## src/rtl/cpu_ctrl_pkg.sv

```systemverilog
// cpu_ctrl_pkg: shared types and encodings for the multicycle CPU controller.
//   state_e          controller states (StIrq only exists when CTRL_IRQ_EN is defined)
//   MAJ_*            opcode[5:4] major field values
//   OP_*             I-type sub-opcodes (opcode[3:0])
//   ALU_ADD/ALU_SUB  ALU operation codes
//   MTR_*/PCS_*/SRCB_*  datapath mux encodings
// Configuration macro: CTRL_IRQ_EN adds the interrupt-entry state.
package cpu_ctrl_pkg;

    typedef enum logic [4:0] {
        StRst, StIf, StId, StExR, StExIs, StExIz, StR1Rd, StBrc, StJmp,
        StMemRd, StMemWr, StWbAlu, StWbMdr, StWbLi, StWbLui, StErr
`ifdef CTRL_IRQ_EN
        , StIrq
`endif
    } state_e;

    localparam logic [1:0] MAJ_J  = 2'b00;
    localparam logic [1:0] MAJ_R  = 2'b01;
    localparam logic [1:0] MAJ_BR = 2'b10;
    localparam logic [1:0] MAJ_I  = 2'b11;

    localparam logic [3:0] OP_ADDI = 4'h2;
    localparam logic [3:0] OP_SUBI = 4'h3;
    localparam logic [3:0] OP_ORI  = 4'h4;
    localparam logic [3:0] OP_ANDI = 4'h5;
    localparam logic [3:0] OP_XORI = 4'h6;
    localparam logic [3:0] OP_SLTI = 4'h7;
    localparam logic [3:0] OP_LI   = 4'h9;
    localparam logic [3:0] OP_LUI  = 4'hA;
    localparam logic [3:0] OP_LWI  = 4'hB;
    localparam logic [3:0] OP_SWI  = 4'hC;

    localparam logic [3:0] ALU_ADD = 4'd2;
    localparam logic [3:0] ALU_SUB = 4'd3;

    localparam logic [1:0] MTR_ALU = 2'b00;
    localparam logic [1:0] MTR_MDR = 2'b01;
    localparam logic [1:0] MTR_LI  = 2'b10;
    localparam logic [1:0] MTR_LUI = 2'b11;

    localparam logic [1:0] PCS_ALU = 2'b00;
    localparam logic [1:0] PCS_BR  = 2'b01;
    localparam logic [1:0] PCS_JMP = 2'b10;
    localparam logic [1:0] PCS_VEC = 2'b11;

    localparam logic [1:0] SRCB_REG  = 2'b00;
    localparam logic [1:0] SRCB_FOUR = 2'b01;
    localparam logic [1:0] SRCB_IMM  = 2'b10;
    localparam logic [1:0] SRCB_ZIMM = 2'b11;

    // States that wait on a memory ready and therefore own the wait counter.
    function automatic logic is_wait_state(state_e s);
        return (s == StIf) || (s == StMemRd) || (s == StMemWr);
    endfunction

endpackage

```

## src/rtl/ctrl_wait_timer.sv

```systemverilog
// ctrl_wait_timer: counts consecutive wait cycles in a memory state.
//   clk, reset_n  clock and asynchronous active-low reset
//   clear         zero the count (state entry)
//   enable        count this cycle (ready low)
//   limit_hit     count equals WAIT_MAX; never asserted when WAIT_MAX is 0
module ctrl_wait_timer #(
    parameter int unsigned WAIT_MAX = 15
) (
    input  logic clk,
    input  logic reset_n,
    input  logic clear,
    input  logic enable,
    output logic limit_hit
);

    localparam int unsigned CntW = (WAIT_MAX > 0) ? $clog2(WAIT_MAX + 1) : 1;

    logic [CntW-1:0] cnt_q, cnt_d;

    assign limit_hit = (WAIT_MAX != 0) && (cnt_q == CntW'(WAIT_MAX));

    always_comb begin
        cnt_d = cnt_q;
        if (clear) begin
            cnt_d = '0;
        end else if (enable && !limit_hit) begin
            cnt_d = cnt_q + CntW'(1);
        end
    end

    always_ff @(posedge clk or negedge reset_n) begin
        if (!reset_n) begin
            cnt_q <= '0;
        end else begin
            cnt_q <= cnt_d;
        end
    end

endmodule

```

## src/rtl/multicycle_ctrl.sv

```systemverilog
// multicycle_ctrl: control FSM for the 32-bit multicycle CPU.
//   clk, reset_n          clock, asynchronous active-low reset
//   opcode[5:0]           IR[31:26]
//   imem_ready/dmem_ready memory handshakes; irq level interrupt request
//   PCWrite..ALUSrcA      datapath strobes/selects; MemtoReg, PCSource, ALUSrcB mux selects
//   ALUSel                ALU operation (opcode[3:0] zero-extended in execute states)
//   EPCWrite, irq_ack     interrupt entry strobes (tied low without CTRL_IRQ_EN)
//   illegal_op            one-cycle pulse after decoding an unknown I-type opcode
//   bus_err               sticky wait-state timeout flag
// Configuration macro: CTRL_IRQ_EN enables interrupt entry at instruction boundaries.
module multicycle_ctrl #(
    parameter int unsigned ALUSEL_W = 4,
    parameter int unsigned WAIT_MAX = 15
) (
    input  logic                clk,
    input  logic                reset_n,
    input  logic [5:0]          opcode,
    input  logic                imem_ready,
    input  logic                dmem_ready,
    input  logic                irq,
    output logic                PCWrite,
    output logic                PCWriteCond,
    output logic                IRWrite,
    output logic                DMEMWrite,
    output logic                DMEMRead,
    output logic                RegWrite,
    output logic                RegReadSel,
    output logic                ALUSrcA,
    output logic [1:0]          MemtoReg,
    output logic [1:0]          PCSource,
    output logic [1:0]          ALUSrcB,
    output logic [ALUSEL_W-1:0] ALUSel,
    output logic                EPCWrite,
    output logic                irq_ack,
    output logic                illegal_op,
    output logic                bus_err
);
    import cpu_ctrl_pkg::*;

    state_e     state_q, state_d;
    logic       illegal_q, illegal_d;
    logic [1:0] major;
    logic [3:0] sub;
    logic       timer_clear, timer_en, limit_hit;

    assign major = opcode[5:4];
    assign sub   = opcode[3:0];

`ifndef CTRL_IRQ_EN
    logic unused_irq;
    assign unused_irq = irq;
`endif

    always_comb begin
        state_d   = state_q;
        illegal_d = 1'b0;
        unique case (state_q)
            StRst: state_d = StIf;
            StIf: begin
                if (imem_ready)     state_d = StId;
                else if (limit_hit) state_d = StErr;
            end
            StId: begin
                unique case (major)
                    MAJ_J:  state_d = (sub == 4'h0) ? StIf : StJmp;
                    MAJ_R:  state_d = StExR;
                    MAJ_BR: state_d = StR1Rd;
                    MAJ_I: begin
                        case (sub)
                            OP_ADDI, OP_SUBI, OP_SLTI: state_d = StExIs;
                            OP_ORI, OP_ANDI, OP_XORI:  state_d = StExIz;
                            OP_LWI:                    state_d = StMemRd;
                            OP_LI, OP_LUI, OP_SWI:     state_d = StR1Rd;
                            default: begin
                                state_d   = StIf;
                                illegal_d = 1'b1;
                            end
                        endcase
                    end
                endcase
            end
            StExR, StExIs, StExIz: state_d = StWbAlu;
            StR1Rd: begin
                if (major == MAJ_BR) begin
                    state_d = StBrc;
                end else begin
                    case (sub)
                        OP_LI:   state_d = StWbLi;
                        OP_LUI:  state_d = StWbLui;
                        OP_SWI:  state_d = StMemWr;
                        default: state_d = StIf;
                    endcase
                end
            end
            StMemRd: begin
                if (dmem_ready)     state_d = StWbMdr;
                else if (limit_hit) state_d = StErr;
            end
            StMemWr: begin
                if (dmem_ready)     state_d = StIf;
                else if (limit_hit) state_d = StErr;
            end
            StWbAlu, StWbMdr, StWbLi, StWbLui, StBrc, StJmp: state_d = StIf;
            StErr: state_d = StErr;
`ifdef CTRL_IRQ_EN
            StIrq: state_d = StIf;
`endif
            default: state_d = StRst;
        endcase
`ifdef CTRL_IRQ_EN
        // Divert only instruction-boundary entries into IF; fetch stalls, reset
        // exit and the IRQ state itself are not boundaries.
        if (irq && (state_d == StIf) && (state_q != StIf) && (state_q != StRst) &&
            (state_q != StIrq)) begin
            state_d = StIrq;
        end
`endif
    end

    assign timer_clear = (state_d != state_q) && is_wait_state(state_d);
    assign timer_en    = ((state_q == StIf) && !imem_ready) ||
                         (((state_q == StMemRd) || (state_q == StMemWr)) && !dmem_ready);

    ctrl_wait_timer #(
        .WAIT_MAX (WAIT_MAX)
    ) u_wait_timer (
        .clk       (clk),
        .reset_n   (reset_n),
        .clear     (timer_clear),
        .enable    (timer_en),
        .limit_hit (limit_hit)
    );

    always_comb begin
        PCWrite     = 1'b0;
        PCWriteCond = 1'b0;
        IRWrite     = 1'b0;
        DMEMWrite   = 1'b0;
        DMEMRead    = 1'b0;
        RegWrite    = 1'b0;
        RegReadSel  = 1'b0;
        ALUSrcA     = 1'b0;
        MemtoReg    = MTR_ALU;
        PCSource    = PCS_ALU;
        ALUSrcB     = SRCB_REG;
        ALUSel      = '0;
        EPCWrite    = 1'b0;
        irq_ack     = 1'b0;
        bus_err     = 1'b0;
        unique case (state_q)
            StRst: begin
                PCWrite  = 1'b1;
                PCSource = PCS_VEC;
            end
            StIf: begin
                PCWrite = imem_ready;
                IRWrite = imem_ready;
                ALUSrcB = SRCB_FOUR;
                ALUSel  = ALUSEL_W'(ALU_ADD);
            end
            StId: begin
                ALUSrcB = SRCB_IMM;
                ALUSel  = ALUSEL_W'(ALU_ADD);
            end
            StExR, StExIs, StExIz: begin
                ALUSrcA = 1'b1;
                ALUSel  = ALUSEL_W'(sub);
                if (state_q == StExIs)      ALUSrcB = SRCB_IMM;
                else if (state_q == StExIz) ALUSrcB = SRCB_ZIMM;
            end
            StR1Rd: begin
                RegReadSel = 1'b1;
                ALUSrcB    = SRCB_IMM;
                ALUSel     = ALUSEL_W'(ALU_ADD);
            end
            StBrc: begin
                PCWriteCond = 1'b1;
                PCSource    = PCS_BR;
                ALUSrcA     = 1'b1;
                ALUSel      = ALUSEL_W'(ALU_SUB);
                RegReadSel  = 1'b1;
            end
            StJmp: begin
                PCWrite  = 1'b1;
                PCSource = PCS_JMP;
            end
            StMemRd: DMEMRead  = 1'b1;
            StMemWr: DMEMWrite = 1'b1;
            StWbAlu: RegWrite  = 1'b1;
            StWbMdr: begin
                RegWrite = 1'b1;
                MemtoReg = MTR_MDR;
            end
            StWbLi: begin
                RegWrite = 1'b1;
                MemtoReg = MTR_LI;
            end
            StWbLui: begin
                RegWrite = 1'b1;
                MemtoReg = MTR_LUI;
            end
            StErr: bus_err = 1'b1;
`ifdef CTRL_IRQ_EN
            StIrq: begin
                PCWrite  = 1'b1;
                PCSource = PCS_VEC;
                EPCWrite = 1'b1;
                irq_ack  = 1'b1;
            end
`endif
            default: ;
        endcase
    end

    assign illegal_op = illegal_q;

    always_ff @(posedge clk or negedge reset_n) begin
        if (!reset_n) begin
            state_q   <= StRst;
            illegal_q <= 1'b0;
        end else begin
            state_q   <= state_d;
            illegal_q <= illegal_d;
        end
    end

endmodule

```

## config.mk

```make
export PLATFORM = ihp-sg13g2
export DESIGN_NAME = multicycle_ctrl
export DESIGN_NICKNAME = d
export VERILOG_FILES = /design/src/rtl/cpu_ctrl_pkg.sv /design/src/rtl/ctrl_wait_timer.sv /design/src/rtl/multicycle_ctrl.sv
export SDC_FILE = /design/constraint.sdc
export NUM_CORES = 1
export LEC_CHECK = 0
export ABC_AREA = 1
export BUFFER_PORTS_ARGS = -buffer_cell sg13g2_buf_2
export CAP_MARGIN = 40
export CORE_AREA = 18 18 86 89
export DETAILED_ROUTE_END_ITERATION = 6
export DIE_AREA = 0 0 104 107
export GPL_ROUTABILITY_DRIVEN = 0
export PLACE_DENSITY = 0.67
export SLEW_MARGIN = 10
export SYNTH_ARGS = -nofsm -noshare
export SYNTH_HDL_FRONTEND = slang
export SYNTH_SLANG_ARGS = --single-unit
```

## constraint.sdc

```tcl
create_clock -name clk -period 1.4 [get_ports clk]
set_input_delay 0.14 -clock clk [delete_from_list [all_inputs] [get_ports clk]]
set_output_delay 0.14 -clock clk [all_outputs]
set_load 0.01 [all_outputs]
```

==> results of run 1 <==
==> layout make-up <==
class                      count  area, um^2
fill                         312        2140
multi-input combinational    150        1360
timing repair buffer          55         454
sequential                     9         448
inverter                      25         154
clock buffer                   3        27.2
tie                            2        14.5
clock inverter                 1        5.44
==> stage by stage <==
| stage | setup TNS (ns) | util (%) | cell area, um^2 |
|---|---|---|---|
| 2_1_floorplan | 0 | - | 1980 |
| 3_3_place_gp | -0.00665 | 49.6 | 2280 |
| 3_5_place_dp | -0.00201 | 49.6 | 2280 |
| 4_1_cts | 0 | 50.4 | 2320 |
| 5_1_grt | -0.426 | 53.5 | 2460 |
| 6_report | 0 | 53.5 | 2460 |
==> cells in the final DEF, fill, tap and decap left out, drive strengths merged, types with 2 or more instances in the layout <==
master	count
buf	58
nand2	54
nor2	42
inv	26
nand3	20
a21oi	12
dfrbpq	9
nor3	6
nand2b	4
nor2b	2
nand4	2
o21ai	2
xnor2	2
tielo	2
==> state kept, by name, summed over array words and instances, names as in the netlist <==
register            count
u_wait_timer.cnt_q      4
state_q                 4
illegal_op              1
==> layer usage <==
layer	vias to the layer above	wire length (um)	share of wire [%]
Metal5	-	0	0
Metal4	0	61	1.4
Metal3	14	1840	43
Metal2	513	2340	55
Metal1	707	-	-
==> cells by family after synthesis <==
kind of cell	after synthesis	synth area share, %
simple gates	132	57.0
other cells	1	0.368
buf+inv	28	10.7
compound gates	15	7.37
flops	9	22.4
xor+xnor	3	2.21
==> what timing repair did <==
action,4_1_cts,5_1_grt
pin swaps,0,21
resized for setup,3,15
endpoints found under the setup margin,4,4
setup buffers,0,12
==> where the power goes <==
part	switching, mW	internal (mW)
Clock	0.0513	0.0446
Sequential	0	0.326
Combinational	0.0274	0.0149
==> worst register-to-register path, stage by stage, from the launching register on <==
cell      delay (ns)
dfrbpq_2        0.24
nor2_2          0.15
nand3_1         0.16
nand2_1         0.07
nor2_1          0.04
nor2b_1         0.08
nor2_2          0.06
nand2_2         0.06
nand2_1         0.06
nand2_1         0.04
nand2_1         0.07
nor2_2          0.11
nor2_2          0.08
a21oi_1         0.06
==> path summary, 6_finish.rpt <==
path	cells past startpoint	slack [ns]	end	start
max in group asynchronous	2	0.99	u_wait_timer.cnt_q[1]$_DFFE_PN0P_	reset_n
min	1	0.18	state_q[2]$_DFF_PN0_	reset_n
max	13	0.02	u_wait_timer.cnt_q[3]$_DFFE_PN0P_	state_q[2]$_DFF_PN0_
max reg2reg	13	0.02	u_wait_timer.cnt_q[3]$_DFFE_PN0P_	state_q[2]$_DFF_PN0_
min reg2reg	2	0.30	u_wait_timer.cnt_q[3]$_DFFE_PN0P_	u_wait_timer.cnt_q[3]$_DFFE_PN0P_
min in group clk	3	0.25	illegal_op$_DFF_PN0_	opcode[5]
==> results.sh, run 1 <==
export IMPL_max_cap_violations=0
export IMPL_path_clk_slew_ns=0.05
export IMPL_synth_distinct_cells=25
export IMPL_drive_above_1_share_pct=32.7
export IMPL_dp_cells=229
export IMPL_worstPathArrival_ns=1.42
export IMPL_synth_top_cell_area_share_pct=22.4
export IMPL_metal4_usage_pct=0
export IMPL_status="finished, final reports clean"
export IMPL_cp_top_family="simple AND/OR/NAND/NOR gates"
export IMPL_core_area_um2=4600
export IMPL_tightestPinTransition_ns=0.175
export IMPL_ctsLongestPathBuffers=2
export IMPL_hold_ws_ns=0.177
export IMPL_rsz0062_at_grt="yes"
export IMPL_die_area_um2=11100
export IMPL_max_freq_mhz=723
export IMPL_grt_usage_pct=5.19
export IMPL_dp_slack_ns=-0.00149
export IMPL_ys_flop_type="dfrbpq_1"
export IMPL_instances_no_fill=245
export IMPL_fin_nets=257
export IMPL_cp_start_kind="flop"
export IMPL_cts_sinks=9
export IMPL_cts_tree="built"
export IMPL_grt_max_degree=9
export IMPL_cts_max_level=1
export IMPL_cp_required_ns=1.44
export IMPL_antenna_found_initial=0
export IMPL_crit_path_cell_trace="nor2_2, nand3_1, nand2_1, nor2_1, nor2b_1, nor2_2, nand2_2, nand2_1, nand2_1, nand2_1, nor2_2, nor2_2, a21oi_1"
export IMPL_area_growth_pct=25.0
export IMPL_insertedDiodeCount=0
export IMPL_die_w_um=104
export IMPL_viasPerCell=5.04
export IMPL_synth_common_cells="nand2_1, nor2_1, inv_1"
export IMPL_crit_type="flop to flop"
export IMPL_setup_viol=0
export IMPL_cpPeakStageDelay_ns=0.24
export IMPL_cts_buffers=3
export IMPL_avgSynthCellArea_um2=10.5
export IMPL_dp_hpwl_um=3410
export IMPL_drv_slew=0
export IMPL_drt_initial_drc_count=63
export IMPL_power_mw=0.464
export IMPL_synth_warnings=1
export IMPL_ir_drop_v=0.00141
export IMPL_p_leak_nw=139
export IMPL_port_buffers=29
export IMPL_wirelength_um=4240
export IMPL_setup_ws_ns=0.0160
export IMPL_netlist_area_um2=1970
export IMPL_grt_busiest_layer="Metal2"
export IMPL_relSlewSlack_pct=93.0
export IMPL_final_hold_violation_count=0
export IMPL_worst_path_max_fanout=8
export IMPL_cp_end_kind="flop"
export IMPL_ys_seq_area_share_pct=22.4
export IMPL_grtUsagemetal3_pct=8.34
export IMPL_critPathSlowestCell="dfrbpq_2"
export IMPL_yosysMostFrequentCell="nand2_1"
export IMPL_ant_nets=0
export IMPL_drt_wirelength_per_cell_um=17.3
export IMPL_holdBufCountCts=0
export IMPL_post_route_period_util_pct=98.9
export IMPL_rows=18
export IMPL_syn_inst=188
export IMPL_root_buffer="buf_2"
export IMPL_ys_ff_latch=9
export IMPL_route_detailed_drc=0
export IMPL_grt_use_metal2_pct=13.1
export IMPL_num_tap_cells=0
export IMPL_synthTopCellsByArea="dfrbpq_1, nand2_1, nor2_1"
export IMPL_io_pins=33
export IMPL_start_util_pct=42.8
export IMPL_clk_latency_ns=0.15
export IMPL_power_density_nw_per_um2=189
export IMPL_yosysTopAreaCell="dfrbpq_1"
export IMPL_grt_ovfl_total=0
export IMPL_first_pass_iters=4
export IMPL_grt_pass1_vias=1245
export IMPL_grt_pass1_wl_um=6570
export IMPL_vias=1234
export IMPL_hold_path_class="primary input to asynchronous set/reset pin"
export IMPL_final_setup_skew_ns=0.00188
export IMPL_die_y_um=107
export IMPL_post_route_min_period_ns=1.38
export IMPL_cp_num_buf_inv=0
export IMPL_drv_fanout=0
No activity file was read; power rests on OpenSTA's default activity.
==> run 2, diff against run 1 <==
--- a/config.mk
+++ b/config.mk
@@ -8,11 +8,11 @@
 export ABC_AREA = 1
 export BUFFER_PORTS_ARGS = -buffer_cell sg13g2_buf_2
 export CAP_MARGIN = 40
-export CORE_AREA = 18 18 86 89
+export CORE_AREA = 18 18 89 85
 export DETAILED_ROUTE_END_ITERATION = 6
-export DIE_AREA = 0 0 104 107
+export DIE_AREA = 0 0 107 103
 export GPL_ROUTABILITY_DRIVEN = 0
-export PLACE_DENSITY = 0.67
+export PLACE_DENSITY = 0.68
 export SLEW_MARGIN = 10
 export SYNTH_ARGS = -nofsm -noshare
 export SYNTH_HDL_FRONTEND = slang
==> run 2 against run 1 <==
- die area is 0.96% lower
- via count is 1.6% higher
- core utilization is 1.5 points higher
- sequential share of layout area is 0.21 points lower
- non-clock buffer count is 2 higher
- worst setup slack better by 0.025 ns
- critical path depth stayed put
- hold slack worse by 0.012 ns
- power is 8.2% higher
- clock power is 38% higher
- register-to-register slack better by 0.02 ns
==> results.sh, run 2 (synthesized netlist as in run 1, its figures left out) <==
export IMPL_relSlewSlack_pct=93.1
export IMPL_p_leak_nw=132
export IMPL_grt_pass1_vias=1300
export IMPL_dp_hpwl_um=3590
export IMPL_pwr_share_seq_pct=65.2
export IMPL_antenna_found_initial=0
export IMPL_ir_drop_v=0.00325
export IMPL_swShare_pct=15.7
export IMPL_dpl_instance_area_um2=2350
export IMPL_die_y_um=103
export IMPL_viasPerCell=5.08
export IMPL_insertedDiodeCount=0
export IMPL_worst_path_max_fanout=7
export IMPL_post_route_period_util_pct=97.1
export IMPL_cp_end_kind="flop"
export IMPL_mostFrequentLayoutCells="nand2_1, buf_2, buf_1"
export IMPL_vias=1254
export IMPL_crit_path_cell_trace="buf_1, nor2_2, nand2_1, inv_1, a21oi_1, nand2_1, nor2_2, nand2_2, xnor2_1, nand2_2, nor2_2, nand3_1, nand2_1"
export IMPL_cts_sinks=9
export IMPL_ant_nets=0
export IMPL_critPathSlowestCell="dfrbpq_2"
export IMPL_grt_usage_pct=5.38
export IMPL_wirelength_um=4300
export IMPL_hold_ws_ns=0.165
export IMPL_die_w_um=107
export IMPL_first_pass_iters=4
export IMPL_cp_num_buf_inv=2
export IMPL_rows=17
export IMPL_final_common_cell="nand2_1"
export IMPL_fin_nets=259
export IMPL_cts_buffers=3
export IMPL_core_area_um2=4530
export IMPL_route_detailed_drc=0
export IMPL_hold_path_class="primary input to asynchronous set/reset pin"
export IMPL_cp_required_ns=1.44
export IMPL_holdBufCountCts=0
export IMPL_num_tap_cells=0
export IMPL_cp_start_kind="flop"
export IMPL_drv_fanout=0
export IMPL_tightestPinTransition_ns=0.173
export IMPL_final_setup_skew_ns=0.00144
export IMPL_crit_type="flop to flop"
export IMPL_io_pins=33
export IMPL_die_area_um2=11000
export IMPL_path_depth=13
export IMPL_comb_power_share_pct=8.6
export IMPL_path_clk_slew_ns=0.04
export IMPL_power_density_nw_per_um2=202
export IMPL_rsz0062_at_grt="yes"
export IMPL_final_area_um2=2490
export IMPL_cp_top_family="simple AND/OR/NAND/NOR gates"
export IMPL_grt_pass1_wl_um=6930
export IMPL_setup_viol=0
export IMPL_dp_cells=238
export IMPL_instances_no_fill=247
export IMPL_p_int_mw=0.423
export IMPL_cpPeakStageDelay_ns=0.23
export IMPL_max_freq_mhz=736
export IMPL_clk_latency_ns=0.16
export IMPL_drv_slew=0
export IMPL_drt_wirelength_per_cell_um=17.4
export IMPL_cts_max_level=1
export IMPL_postLayoutCoreUtil_pct=54.9
export IMPL_max_cap_violations=0
export IMPL_p_switching_mw=0.0791
export IMPL_port_buffers=29
export IMPL_start_util_pct=43.5
export IMPL_ctsLongestPathBuffers=2
export IMPL_status="finished, final reports clean"
export IMPL_pwr_share_clk_pct=26.3
export IMPL_rr_worst_depth=13
export IMPL_drt_initial_drc_count=50
export IMPL_cts_tree="built"
export IMPL_post_route_min_period_ns=1.36
export IMPL_worstPathArrival_ns=1.40
export IMPL_root_buffer="buf_4"
export IMPL_final_hold_violation_count=0
export IMPL_drive_above_1_share_pct=32.8
export IMPL_grt_max_degree=8
export IMPL_area_growth_pct=26.4
export IMPL_grt_ovfl_total=0
## run 2: per-layer routing
| layer | global-route usage [%] | wire (um) | share of wire [%] |
|---|---|---|---|
| Metal4 | 0 | 63 | 1.5 |
| Metal5 | 0 | 39 | 0.91 |
| Metal2 | 12.1 | 2210 | 51 |
| Metal3 | 9.64 | 1990 | 46 |
## run 2: stage by stage
step	worst slack, ns	total power [mW]	setup TNS [ns]
final	0.0406	0.503	0
after global routing	-0.0903	0.523	-0.282
after detailed placement	0.00830	0.372	0
after CTS	0.00923	0.506	0
after floorplan	0.143	0.353	0
after global placement	0.0199	0.372	0
## run 2: cell type report
cell class	instances	area [um^2]
tie cells	2	14.5
clock inverters	1	5.44
multi-input cells	150	1350
inverters	25	158
fillers	309	2040
clock buffers	3	43.5
repair buffers	57	470
flip-flops and latches	9	448
## run 2: power by group through the flow
| stage | sequential, mW | clock (mW) | combinational (mW) |
|---|---|---|---|
| global route | 0.327 | 0.147 | 0.0493 |
| detailed placement | 0.330 | 0 | 0.0427 |
| floorplan | 0.330 | 0 | 0.0230 |
| global placement | 0.330 | 0 | 0.0426 |
| CTS | 0.326 | 0.137 | 0.0427 |
| finish | 0.328 | 0.132 | 0.0430 |
## run 2: final timing paths
path                                              startpoint                                 to  slack, ns
setup / recovery                        state_q[2]$_DFF_PN0_  u_wait_timer.cnt_q[1]$_DFFE_PN0P_       0.04
hold / removal                                       reset_n               state_q[2]$_DFF_PN0_       0.17
setup reg to reg                        state_q[2]$_DFF_PN0_  u_wait_timer.cnt_q[1]$_DFFE_PN0P_       0.04
hold reg to reg            u_wait_timer.cnt_q[3]$_DFFE_PN0P_  u_wait_timer.cnt_q[3]$_DFFE_PN0P_       0.30
max in group asynchronous                            reset_n  u_wait_timer.cnt_q[2]$_DFFE_PN0P_       1.00
min in group clk                                   opcode[5]               illegal_op$_DFF_PN0_       0.25
## run 2: repair_timing
action,in CTS,in global routing
setup buffers,0,5
pin swaps,0,16
gates resized for setup,1,19
endpoints found under the setup margin,3,4
gates cloned,0,0
## run 2: worst register-to-register path, stage delays in order (launching register included)
cell      delay [ns]
dfrbpq_2        0.23
buf_1           0.10
nor2_2          0.05
nand2_1         0.04
inv_1           0.07
a21oi_1         0.08
nand2_1         0.07
nor2_2          0.06
nand2_2         0.10
xnor2_1         0.13
nand2_2         0.08
nor2_2          0.09
nand3_1         0.09
nand2_1         0.05
==> run 3, diff against run 2 <==
--- a/config.mk
+++ b/config.mk
@@ -12,7 +12,7 @@
 export DETAILED_ROUTE_END_ITERATION = 6
 export DIE_AREA = 0 0 107 103
 export GPL_ROUTABILITY_DRIVEN = 0
-export PLACE_DENSITY = 0.68
+export PLACE_DENSITY = 0.75
 export SLEW_MARGIN = 10
 export SYNTH_ARGS = -nofsm -noshare
 export SYNTH_HDL_FRONTEND = slang
==> run 3 against run 2 <==
- critical path depth unchanged
- power is 0.96% higher
- cell area rose by 1.9%
- hold slack better by 0.015 ns
- sequential power is essentially flat
- worst setup slack worse by 0.0014 ns
- fmax is essentially flat
- sequential share of layout area fell by 0.33 points
- via count rose by 5.3%
- core utilization rose by 1.0 points
- count of clock-buffer cells in the layout unchanged
- largest cell class unchanged
- largest power group unchanged
==> results.sh, run 3 (synthesized netlist as in run 1, its figures left out) <==
export IMPL_die_area_um2=11000
export IMPL_final_setup_skew_ns=0.00260
export IMPL_r2r_end="u_wait_timer.cnt_q[0]$_DFFE_PN0P_"
export IMPL_post_route_period_util_pct=97.2
export IMPL_crit_type="flop to flop"
export IMPL_cts_tree="built"
export IMPL_relSlewSlack_pct=93.8
export IMPL_p_leak_nw=132
export IMPL_cp_required_ns=1.45
export IMPL_cp_start_kind="flop"
export IMPL_grt_pass1_vias=1284
export IMPL_tightestPinTransition_ns=0.157
export IMPL_drt_wirelength_per_cell_um=17.1
export IMPL_fill_cells=286
export IMPL_cp_end_kind="flop"
export IMPL_area_growth_pct=28.8
export IMPL_metal3_length_um=1810
export IMPL_grt_ovfl_total=0
export IMPL_power_density_nw_per_um2=200
export IMPL_vias=1321
export IMPL_io_pins=33
export IMPL_port_buffers=29
export IMPL_worst_path_max_fanout=7
export IMPL_rows=17
export IMPL_setup_ws_ns=0.0392
export IMPL_grt_usage_pct=5.45
export IMPL_ctsLongestPathBuffers=2
export IMPL_worstReg2RegStart="state_q[2]$_DFF_PN0_"
export IMPL_power_mw=0.507
export IMPL_p_int_mw=0.423
export IMPL_max_freq_mhz=735
export IMPL_dr_wl_metal4_um=70
export IMPL_viasPerCell=5.18
export IMPL_regArea_um2=448
export IMPL_post_route_min_period_ns=1.36
export IMPL_hold_path_class="primary input to asynchronous set/reset pin"
export IMPL_route_detailed_drc=0
export IMPL_status="finished, final reports clean"
export IMPL_cts_sinks=9
export IMPL_swShare_pct=16.6
export IMPL_dr_max_layer_used="Metal4"
export IMPL_final_area_um2=2540
export IMPL_path_clk_slew_ns=0.04
export IMPL_drv_fanout=0
export IMPL_dp_slack_ns=0.0152
export IMPL_pwr_share_clk_pct=27.1
export IMPL_cts_max_level=1
export IMPL_multi_input_area_um2=1340
export IMPL_r2r_setup_slack_ns=0.04
export IMPL_mostFrequentLayoutCells="nand2_1, buf_1, buf_2"
export IMPL_final_hold_violation_count=0
export IMPL_final_common_cell="nand2_1"
export IMPL_drt_initial_drc_count=87
export IMPL_drive_above_1_share_pct=30.6
export IMPL_die_y_um=103
export IMPL_setup_viol=0
export IMPL_comb_power_share_pct=8.4
export IMPL_root_buffer="buf_4"
export IMPL_p_switching_mw=0.0843
export IMPL_wirelength_metal2_um=2480
export IMPL_start_util_pct=43.5
export IMPL_wirelength_um=4370
export IMPL_worstPathArrival_ns=1.42
export IMPL_fin_nets=267
export IMPL_ir_drop_v=0.00231
export IMPL_num_tap_cells=0
export IMPL_grt_max_degree=8
export IMPL_antenna_found_initial=0
export IMPL_rr_worst_depth=13
export IMPL_rsz0062_at_grt="yes"
export IMPL_drv_slew=0
export IMPL_insertedDiodeCount=0
export IMPL_first_pass_iters=4
export IMPL_pwr_share_seq_pct=64.5
export IMPL_max_cap_violations=0
export IMPL_cts_buffers=3
export IMPL_dp_hpwl_um=3450
export IMPL_core_area_um2=4530
export IMPL_ant_nets=0
export IMPL_die_w_um=107
export IMPL_grt_pass1_wl_um=7000
export IMPL_dpl_instance_area_um2=2330
export IMPL_clk_latency_ns=0.17
[run 3: worst max-delay path by stage]
| stage | slack (ns) | from | endpoint | cells past startpoint |
|---|---|---|---|---|
| floorplan | 0.14 | state_q[2]$_DFF_PN0_ | u_wait_timer.cnt_q[1]$_DFFE_PN0P_ | 13 |
| global placement | 0.04 | state_q[3]$_DFF_PN0_ | u_wait_timer.cnt_q[1]$_DFFE_PN0P_ | 10 |
| detailed placement | 0.02 | state_q[2]$_DFF_PN0_ | u_wait_timer.cnt_q[2]$_DFFE_PN0P_ | 14 |
| CTS | 0.02 | state_q[3]$_DFF_PN0_ | u_wait_timer.cnt_q[2]$_DFFE_PN0P_ | 12 |
| global route | -0.11 | state_q[1]$_DFF_PN0_ | u_wait_timer.cnt_q[0]$_DFFE_PN0P_ | 14 |
| finish | 0.04 | state_q[2]$_DFF_PN0_ | u_wait_timer.cnt_q[0]$_DFFE_PN0P_ | 13 |
[run 3: power groups by stage]
stage          Sequential [mW]  Clock [mW]  Combinational [mW]
4_1_cts                  0.327       0.141              0.0420
6_report                 0.327       0.138              0.0424
5_1_grt                  0.327       0.153              0.0485
3_5_place_dp             0.330           0              0.0419
2_1_floorplan            0.330           0              0.0230
3_3_place_gp             0.330           0              0.0414
[run 3: area by class of cell]
cell class	count	area share [%]
Sequential cell	9	17.7
Clock inverter	1	0.214
Tie cell	2	0.572
Multi-Input combinational cell	150	53.0
Clock buffer	3	1.72
Inverter	25	6.15
Timing Repair Buffer	65	20.7
[run 3: worst max-delay path, stage by stage (launching register included)]
cell and delay (ns):
dfrbpq_2 0.24, nor2_2 0.09, nand2_1 0.09, nor2_2 0.05, nor2_1 0.06, nand2_1 0.07
nor2_1 0.08, nand2_2 0.10, buf_1 0.11, a21oi_2 0.10, buf_1 0.09, nand3_1 0.09
nand2_2 0.05, nor2_1 0.03
[run 3: through the flow]
stage	hold slack [ns]	util, %	TNS (ns)	instances
3_3_place_gp	0.284	51.3	0	235
4_1_cts	0.177	52.5	0	239
5_1_grt	0.176	56.0	-0.383	255
2_1_floorplan	0.237	-	0	189
3_5_place_dp	0.288	51.3	0	235
6_report	0.181	56.0	0	255
[run 3: routing by layer]
layer	global-route usage, %	vias up
Metal5	0	-
Metal4	0	0
Metal3	8.69	17
Metal2	13.5	575
Metal1	-	729
[run 3: repair_timing]
action | in CTS | in global routing
hold buffers | 0 | 0
endpoints found under the setup margin | 4 | 4
setup buffers | 0 | 16
pin swaps | 0 | 16
gates resized for setup | 2 | 14
